**config.mk**
```make
export PLATFORM = ihp-sg13g2
export DESIGN_NAME = pipelined_adder_nbit_flat
export DESIGN_NICKNAME = d
export VERILOG_FILES = /design/src/rtl/adder_pkg.sv /design/src/rtl/pipelined_adder_nbit_if.sv /design/src/rtl/adder_stage.sv /design/src/rtl/pipelined_adder_nbit.sv /design/src/flat_wrapper.sv
export SDC_FILE = /design/constraint.sdc
export NUM_CORES = 1
export LEC_CHECK = 0
export ABC_CLOCK_PERIOD_IN_PS = 950
export BUFFER_PORTS_ARGS = -buffer_cell sg13g2_buf_2
export CAP_MARGIN = 20
export CORE_MARGIN = 30
export CORE_UTILIZATION = 53
export DETAILED_ROUTE_END_ITERATION = 7
export PLACE_DENSITY_LB_ADDON = 0.1
export SKIP_CTS_REPAIR_TIMING = 1
export SLEW_MARGIN = 20
export SYNTH_ARGS = -nofsm -noshare
export SYNTH_HDL_FRONTEND = slang
export SYNTH_HIERARCHICAL = 1
export SYNTH_SLANG_ARGS = --single-unit
```
**constraint.sdc**
```tcl
create_clock -name clk -period 0.95 [get_ports clk]
set_input_delay 0.095 -clock clk [delete_from_list [all_inputs] [get_ports clk]]
set_output_delay 0.095 -clock clk [all_outputs]
set_load 0.03 [all_outputs]
```
**src/rtl/adder_pkg.sv**
```systemverilog
// Shared types and helpers for the pipelined adder.
// ADDER_SUB_EN adds the subtract control and overflow flag to the stage control word.
package adder_pkg;

  function automatic int chunk_w(input int width, input int stages);
    return (stages > 0) ? (width / stages) : width;
  endfunction

  // Per-stage control word; operand remainders and partial sums travel in a separate data vector.
  typedef struct packed {
    logic valid;
    logic carry;
`ifdef ADDER_SUB_EN
    logic sub;
    logic ovf;
`endif
  } stage_t;

endpackage

```
**src/rtl/pipelined_adder_nbit_if.sv**
```systemverilog
// Input/output streaming bundle of the pipelined adder.
// ADDER_SUB_EN adds sub (with the operands) and ovf (with the sum).
interface pipelined_adder_nbit_if #(parameter int WIDTH = 16);
  logic             in_valid;
  logic             in_ready;
  logic [WIDTH-1:0] x;
  logic [WIDTH-1:0] y;
  logic             c_in;
  logic             out_valid;
  logic             out_ready;
  logic [WIDTH-1:0] sum;
  logic             c_out;
`ifdef ADDER_SUB_EN
  logic             sub;
  logic             ovf;

  modport master (output in_valid, x, y, c_in, sub, out_ready,
                  input  in_ready, out_valid, sum, c_out, ovf);
  modport slave  (input  in_valid, x, y, c_in, sub, out_ready,
                  output in_ready, out_valid, sum, c_out, ovf);
`else
  modport master (output in_valid, x, y, c_in, out_ready,
                  input  in_ready, out_valid, sum, c_out);
  modport slave  (input  in_valid, x, y, c_in, out_ready,
                  output in_ready, out_valid, sum, c_out);
`endif
endinterface

```
**src/rtl/adder_stage.sv**
```systemverilog
// One CHUNK-bit slice of the pipelined adder with its pipeline register.
// Data layout (LSB first): finished sum bits, remaining x bits, remaining y bits.
module adder_stage
  import adder_pkg::*;
#(
  parameter  int WIDTH  = 16,
  parameter  int STAGES = 4,
  parameter  int IDX    = 0,
  localparam int CHUNK  = chunk_w(WIDTH, STAGES),
  localparam int IN_W   = 2 * WIDTH - IDX * CHUNK,
  localparam int OUT_W  = IN_W - CHUNK
) (
  input  logic             clk,
  input  logic             rst,
  input  logic             advance,
  input  stage_t           in_ctl,
  input  logic [IN_W-1:0]  in_data,
  output stage_t           out_ctl,
  output logic [OUT_W-1:0] out_data
);

  localparam int REM_OUT = WIDTH - (IDX + 1) * CHUNK;

  logic [CHUNK-1:0] x_slice_s;
  logic [CHUNK-1:0] y_slice_s;
  logic [CHUNK-1:0] y_eff_s;
  logic [CHUNK-1:0] slice_sum_s;
  logic             carry_s;
  logic [OUT_W-1:0] next_data_s;
  stage_t           ctl_d;
  stage_t           ctl_q;
  logic [OUT_W-1:0] data_d;
  logic [OUT_W-1:0] data_q;

  assign x_slice_s = in_data[IDX*CHUNK +: CHUNK];
  assign y_slice_s = in_data[WIDTH +: CHUNK];

`ifdef ADDER_SUB_EN
  logic slice_ovf_s;
  assign y_eff_s     = in_ctl.sub ? ~y_slice_s : y_slice_s;
  // Carry into the slice MSB differs from carry out exactly on signed overflow.
  assign slice_ovf_s = x_slice_s[CHUNK-1] ^ y_eff_s[CHUNK-1] ^ slice_sum_s[CHUNK-1] ^ carry_s;
`else
  assign y_eff_s     = y_slice_s;
`endif

  assign {carry_s, slice_sum_s} = {1'b0, x_slice_s} + {1'b0, y_eff_s}
                                + {{CHUNK{1'b0}}, in_ctl.carry};

  if (IDX == 0) begin : g_lo_first
    if (REM_OUT == 0) begin : g_only
      assign next_data_s = slice_sum_s;
    end else begin : g_rem
      assign next_data_s = {in_data[WIDTH+CHUNK +: REM_OUT], in_data[CHUNK +: REM_OUT], slice_sum_s};
    end
  end else begin : g_lo_acc
    if (REM_OUT == 0) begin : g_last
      assign next_data_s = {slice_sum_s, in_data[IDX*CHUNK-1:0]};
    end else begin : g_mid
      assign next_data_s = {in_data[WIDTH+CHUNK +: REM_OUT], in_data[(IDX+1)*CHUNK +: REM_OUT],
                            slice_sum_s, in_data[IDX*CHUNK-1:0]};
    end
  end

  // Bubbles move the valid bit but leave data untouched, so the output holds between results.
  always_comb begin
    ctl_d  = ctl_q;
    data_d = data_q;
    if (advance) begin
      ctl_d.valid = in_ctl.valid;
      if (in_ctl.valid) begin
        ctl_d.carry = carry_s;
`ifdef ADDER_SUB_EN
        ctl_d.sub   = in_ctl.sub;
        ctl_d.ovf   = (IDX == STAGES - 1) ? slice_ovf_s : in_ctl.ovf;
`endif
        data_d      = next_data_s;
      end else begin
        data_d      = data_q;
      end
    end else begin
      ctl_d  = ctl_q;
      data_d = data_q;
    end
  end

  // Stage register.
  always_ff @(posedge clk) begin
    if (rst) begin
      ctl_q  <= '0;
      data_q <= '0;
    end else begin
      ctl_q  <= ctl_d;
      data_q <= data_d;
    end
  end

  assign out_ctl  = ctl_q;
  assign out_data = data_q;

endmodule

```
**src/rtl/pipelined_adder_nbit.sv**
```systemverilog
// Pipelined WIDTH-bit ripple-carry adder, one CHUNK slice per stage, valid/ready on both sides.
// Define ADDER_SUB_EN for the subtract input and signed-overflow output.
module pipelined_adder_nbit
  import adder_pkg::*;
#(
  parameter int WIDTH  = 16,
  parameter int STAGES = 4
) (
  input  logic clk,
  input  logic rst,
  pipelined_adder_nbit_if.slave bus
);

  localparam int CHUNK = chunk_w(WIDTH, STAGES);

  if (STAGES < 1) begin : g_bad_stages
    $fatal(1, "pipelined_adder_nbit: STAGES must be at least 1");
  end else if ((WIDTH % STAGES) != 0) begin : g_bad_width
    $fatal(1, "pipelined_adder_nbit: WIDTH must be a multiple of STAGES");
  end

  logic             advance_s;
  stage_t           first_ctl_s;
  stage_t           last_ctl_s;
  logic [WIDTH-1:0] last_data_s;

  // The whole pipe moves together whenever the output slot is free or being drained.
  assign advance_s   = !last_ctl_s.valid || bus.out_ready;
  assign bus.in_ready = advance_s;

  // Stage-0 control word; subtraction forces the carry-in that completes the two's complement.
  always_comb begin
    first_ctl_s       = '0;
    first_ctl_s.valid = bus.in_valid;
`ifdef ADDER_SUB_EN
    first_ctl_s.sub   = bus.sub;
    first_ctl_s.ovf   = 1'b0;
    if (bus.sub) begin
      first_ctl_s.carry = 1'b1;
    end else begin
      first_ctl_s.carry = bus.c_in;
    end
`else
    first_ctl_s.carry = bus.c_in;
`endif
  end

  for (genvar k = 0; k < STAGES; k++) begin : g_stage
    localparam int IN_W  = 2 * WIDTH - k * CHUNK;
    localparam int OUT_W = IN_W - CHUNK;

    stage_t           ctl_in;
    stage_t           ctl_out;
    logic [IN_W-1:0]  data_in;
    logic [OUT_W-1:0] data_out;

    if (k == 0) begin : g_first
      assign ctl_in  = first_ctl_s;
      assign data_in = {bus.y, bus.x};
    end else begin : g_next
      assign ctl_in  = g_stage[k-1].ctl_out;
      assign data_in = g_stage[k-1].data_out;
    end

    adder_stage #(
      .WIDTH  (WIDTH),
      .STAGES (STAGES),
      .IDX    (k)
    ) u_stage (
      .clk      (clk),
      .rst      (rst),
      .advance  (advance_s),
      .in_ctl   (ctl_in),
      .in_data  (data_in),
      .out_ctl  (ctl_out),
      .out_data (data_out)
    );
  end

  assign last_ctl_s  = g_stage[STAGES-1].ctl_out;
  assign last_data_s = g_stage[STAGES-1].data_out;

  assign bus.out_valid = last_ctl_s.valid;
  assign bus.sum       = last_data_s;
  assign bus.c_out     = last_ctl_s.carry;
`ifdef ADDER_SUB_EN
  assign bus.ovf       = last_ctl_s.ovf;
`endif

endmodule
```
**src/flat_wrapper.sv**
```systemverilog
// flat-port wrapper written by rule: the top's interface ports become plain ports
module pipelined_adder_nbit_flat import adder_pkg::*;
#(
  parameter int WIDTH  = 16,
  parameter int STAGES = 4
)
  (clk, rst, bus_in_valid, bus_x, bus_y, bus_c_in, bus_out_ready, bus_in_ready, bus_out_valid, bus_sum, bus_c_out);
  pipelined_adder_nbit_if #(.WIDTH(WIDTH)) bus_i ();
  input  logic clk;
  input  logic rst;
  input wire logic [$bits(bus_i.in_valid)-1:0] bus_in_valid;
  input wire logic [$bits(bus_i.x)-1:0] bus_x;
  input wire logic [$bits(bus_i.y)-1:0] bus_y;
  input wire logic [$bits(bus_i.c_in)-1:0] bus_c_in;
  input wire logic [$bits(bus_i.out_ready)-1:0] bus_out_ready;
  output wire logic [$bits(bus_i.in_ready)-1:0] bus_in_ready;
  output wire logic [$bits(bus_i.out_valid)-1:0] bus_out_valid;
  output wire logic [$bits(bus_i.sum)-1:0] bus_sum;
  output wire logic [$bits(bus_i.c_out)-1:0] bus_c_out;
  assign bus_i.in_valid = bus_in_valid;
  assign bus_i.x = bus_x;
  assign bus_i.y = bus_y;
  assign bus_i.c_in = bus_c_in;
  assign bus_i.out_ready = bus_out_ready;
  assign bus_in_ready = bus_i.in_ready;
  assign bus_out_valid = bus_i.out_valid;
  assign bus_sum = bus_i.sum;
  assign bus_c_out = bus_i.c_out;
  pipelined_adder_nbit #(.WIDTH(WIDTH), .STAGES(STAGES)) u_core (.clk(clk), .rst(rst), .bus(bus_i));
endmodule
```
* After elaboration in Yosys (flattened, before gate mapping)
Index checks and enable logic that the tools add are counted.
Word-level totals: flip-flop bits (word level) 96, bits of input ports 37, output and inout port bits 19, word-level logic and storage cells 26
Cells by class: $add $sub $neg 8, reduce and logical (&&, ||, !) cells 6
Operators with widths (count):
- 4-bit by 4-bit adder with 5-bit output | 4
- 5-bit by 1-bit adder with 5-bit output | 4
- 2-bit AND reduction | 4
- 1-bit zero test | 1
- 1-bit logical OR | 1

* Longest topological paths before layout
word-level depth 3, mapped depth 6, gate-level depth less buffers 6

* Cells and area by module
The synthesis kept the hierarchy.
Modules (own cells, without submodules):
- adder_stage at u_core.g_stage[0].u_stage | instances 1, cells each 159, area each 2641.7 um2, sequential area each 1469.7 um2
- adder_stage at u_core.g_stage[1].u_stage | instances 1, cells each 142, area each 2311.5 um2, sequential area each 1273.7 um2
- adder_stage at u_core.g_stage[2].u_stage | instances 1, cells each 124, area each 1974.1 um2, sequential area each 1077.8 um2
- adder_stage at u_core.g_stage[3].u_stage | instances 1, cells each 107, area each 1680.1 um2, sequential area each 881.8 um2
- pipelined_adder_nbit | instances 1, cells each 1, area each 9.1 um2, sequential area each 0.0 um2

* Least setup slack after synthesis
OpenSTA, ideal clock, no wires.
path type reg-to-reg, start point register u_core.g_stage[3].u_stage.ctl_q, in the netlist u_core/g_stage[3].u_stage/out_ctl[1], end point register u_core.g_stage[2].u_stage.ctl_q, in the netlist u_core/g_stage[2].u_stage/out_ctl[0], setup time 0.138 ns, arrival 1.158 ns, slack -0.346 ns, cell stages (with the launch flop) 6, buffers on the path 1, period minus slack after synthesis 1.296 ns, cells stage by stage dfrbpq_1 > nand2b_1 > nand2_1 > buf_1 > nand2_1 > a221oi_1
On the way: word-level cells in the longest chain between the ends 3
RTL lines:
- from (decl) | line adder_stage.sv:31 | stage_t ctl_q;
- from (signal assigned) | line adder_stage.sv:93 | ctl_q <= ctl_d;
- 1-bit zero test | line pipelined_adder_nbit.sv:28 | assign advance_s = !last_ctl_s.valid || bus.out_ready;
- 1-bit logical OR | line pipelined_adder_nbit.sv:28
- named net bus_in_ready | line flat_wrapper.sv:16 | output wire logic [$bits(bus_i.in_ready)-1:0] bus_in_ready;
- 2-bit AND reduction (no line)
- to (signal assigned) | line adder_stage.sv:93
- to (decl) | line adder_stage.sv:31
The timed path passes the listed nets, and every way through them passes these cells. A chain may end at the register's enable or synchronous reset.

* Final worst setup path
start point register u_core.g_stage[3].u_stage.ctl_q, in the netlist u_core/g_stage[3].u_stage/out_ctl[1], end point register u_core.g_stage[2].u_stage.data_q[13]
On the way: word-level cells in the longest chain between the ends 3
RTL lines:
- 1-bit zero test | line pipelined_adder_nbit.sv:28
- 1-bit logical OR | line pipelined_adder_nbit.sv:28
- 2-bit AND reduction (no line)
- to (signal assigned) | line adder_stage.sv:94 | data_q <= data_d;
- to (decl) | line adder_stage.sv:33 | logic [OUT_W-1:0] data_q;
No other way between the ends.

==> metrics <==
Sw Ratio 16.3%; vias in the first global route 4,215; diodes inserted 0; GP Congestion 0.513; total CTS buffers 17; post-route DRC violation count 0; Seq/Total Area, Yosys 54.6%; DRT Pass-1 Iters 6; failing checks fanout limit, setup timing; Synth Register Bits 96; antenna-violating nets left 0; Sink Count 96; combinational family with the most area after synthesis simple AND/OR/NAND/NOR gates; Yosys Warn Count 8; largest net degree at the start of global routing 17; Syn Inst Count 533; max-fanout violation count 1; Skew-Pair Late Insertion Delay 340 ps; Final Cell Area 12,300 um2; WL/cell 20.4 um; sequential share of power 63.9%; Placed Instances 735; worst slew pin tran 236 ps; Initial Util 54.3%; CTS tree done; Max-cap violations 0; Die H 188 um; Std-Cell Rows 33; Gate power share 8.3%; f_max 1000 MHz; Clock Skew 6.98 ps; multi-input logic area 4140 um2; layout cell share with drive strength beyond 1 32.3%; Setup TNS Final -581 ps; DR vias/cell 5.18; busiest grt layer Metal2; Detailed Route Iter0 Violations 128; Critical Path Source u_core/g_stage[3].u_stage/out_ctl[1]; CTS clock-pin slew for the worst setup and hold paths 40 ps; Via Count 4,174; min cycle time layout 996 ps; # setup viols final 33; Clk network pwr share 27.8%; Max-slew headroom 90.6%; Root Buffer buf_4; CTS Buffer Depth 2; Well Taps 0; Cell Area, Placed 10,500 um2; P_int 7.43 mW; compound-cell area share of the yosys netlist 15.2%; H-Tree Depth 4; Tot GR Track Use 5.93%; final hold vios 0; Finished Layout Cells 806; grt Metal4 use 0%; P_sw 1.45 mW; post-route setup slack -46.1 ps; FF+latch area 4710 um2; Slew Viols, Final 0; Die Area 35,200 um2; GRT overflow 0; initial antenna violation count 0; DP Wirelength 12,400 um; IR drop worst, VDD 10.4 mV; layout net count 830; Port Buf Inserts 55; CP arrival 1210 ps; ys flop type dfrbpq_1; simple-gate share of the synthesized area 21.4%; Cell Pwr Density 722 nW/um2; Core Region 15,900 um2; min-delay src rst; RSZ-0062 raised after global routing yes; XOR/XNOR Fraction of Synth Area 4.38%; grt Metal3 use 9.67%; synthesized cell area 8620 um2; reg2reg start u_core/g_stage[3].u_stage/out_ctl[1]; Synth Area per Inst 16.2 um2; Routed WL 16,400 um; global-route wire length before repair 25,000 um; area grow syn2layout 42.6%; mux contribution to synthesized area 0.421%; Leak Pwr 312 nW; library cells used by synthesis 31; critical path capture point type register; most frequent cells in the layout tiehi (96), dfrbpq_1 (93), nand2_1 (89), nand2_2 (83), buf_1 (73); Hold/Removal Path Class in2reg; GR Metal2 Demand/Resource 14.6%; Top Ports 56; worst-path maximum fanout 8; commonest non-fill, non-tap cell in the layout tiehi; worst endpoint required time 1170 ps; Worst Setup Start Kind register; # fillers 674; kind of critical path reg2reg; status finished with violations; period utilisation layout 105%; die width 188 um
sequential cells by signal, summed over array words and instances (netlist names):
name,count
u_core/g_stage.u_stage/out_data,88
u_core/g_stage.u_stage/out_ctl,8
power groups by stage:
stage | sequential, mW | combinational, mW | clock [mW]
CTS | 5.66 | 0.537 | 2.54
global route | 5.67 | 0.804 | 2.70
global placement | 5.72 | 0.518 | 0
detailed placement | 5.72 | 0.535 | 0
finish | 5.67 | 0.740 | 2.47
floorplan | 5.71 | 0.359 | 0
logic make-up (layout without fill, tap and decap cells):
logic type / count (synthesis) / count (layout)
buffers and inverters: 40 / 221
muxes: 2 / 2
and+or+nand+nor: 231 / 231
DFF: 96 / 96
AOI/OAI and AO/OA: 134 / 134
other: 4 / 96
xor gates and xnor gates: 26 / 26
critical path, cell delays in order, from the launching register on:
cell and delay [ps]:
dfrbpq_2 180, nand2b_1 90, buf_8 110, buf_1 70, nand2_2 80, buf_2 110, buf_8 90, nand2_2 70
a21oi_2 70
Yosys cell counts, types with 6 or more instances:
cell	number	share of area, %
a21o_1	6	0.88
a21oi_1	104	11
a221oi_1	6	1.0
buf_1	20	1.7
buf_2	7	0.74
dfrbpq_1	96	55
inv_1	10	0.63
nand2_1	171	14
nand2b_1	7	0.74
nand3_1	8	0.84
nand3b_1	6	0.88
nor2_1	12	1.0
nor3_1	6	0.63
o21ai_1	10	1.1
xnor2_1	18	3.0
xor2_1	8	1.3
stage by stage:
step,util (%),hold WS (ps),worst slack (ps),power [mW]
after floorplan,-,201,-232,6.07
after global placement,66.2,266,-26.5,6.24
after detailed placement,66.2,273,-73.0,6.26
after CTS,69.4,-88.7,-90.8,8.73
after global routing,77.4,-2.25,-106,9.17
final,77.4,19.7,-46.1,8.88
routing by layer:
layer | wire length [um] | share of wire, %
Metal2 | 9110 | 55
Metal4 | 318 | 1.9
Metal5 | 0 | 0
Metal3 | 7020 | 43
cell type report:
class / count / area share (%)
clock buffers: 32 / 4.08
multi-input cells: 393 / 33.7
tie cells: 96 / 5.67
flip-flops and latches: 96 / 38.3
repair buffers: 179 / 17.8
inverters: 10 / 0.443
worst paths after layout:
| kind | to | slack [ps] | depth (start not counted) |
|---|---|---|---|
| hold / removal | u_core/g_stage[0].u_stage/out_data[10] | 20 | 3 |
| setup reg to reg | u_core/g_stage[2].u_stage/out_data[13] | -50 | 8 |
| setup / recovery | u_core/g_stage[2].u_stage/out_data[13] | -50 | 8 |
| hold reg to reg | u_core/g_stage[2].u_stage/out_data[0] | 290 | 2 |
(Power assumes the default switching activity.)
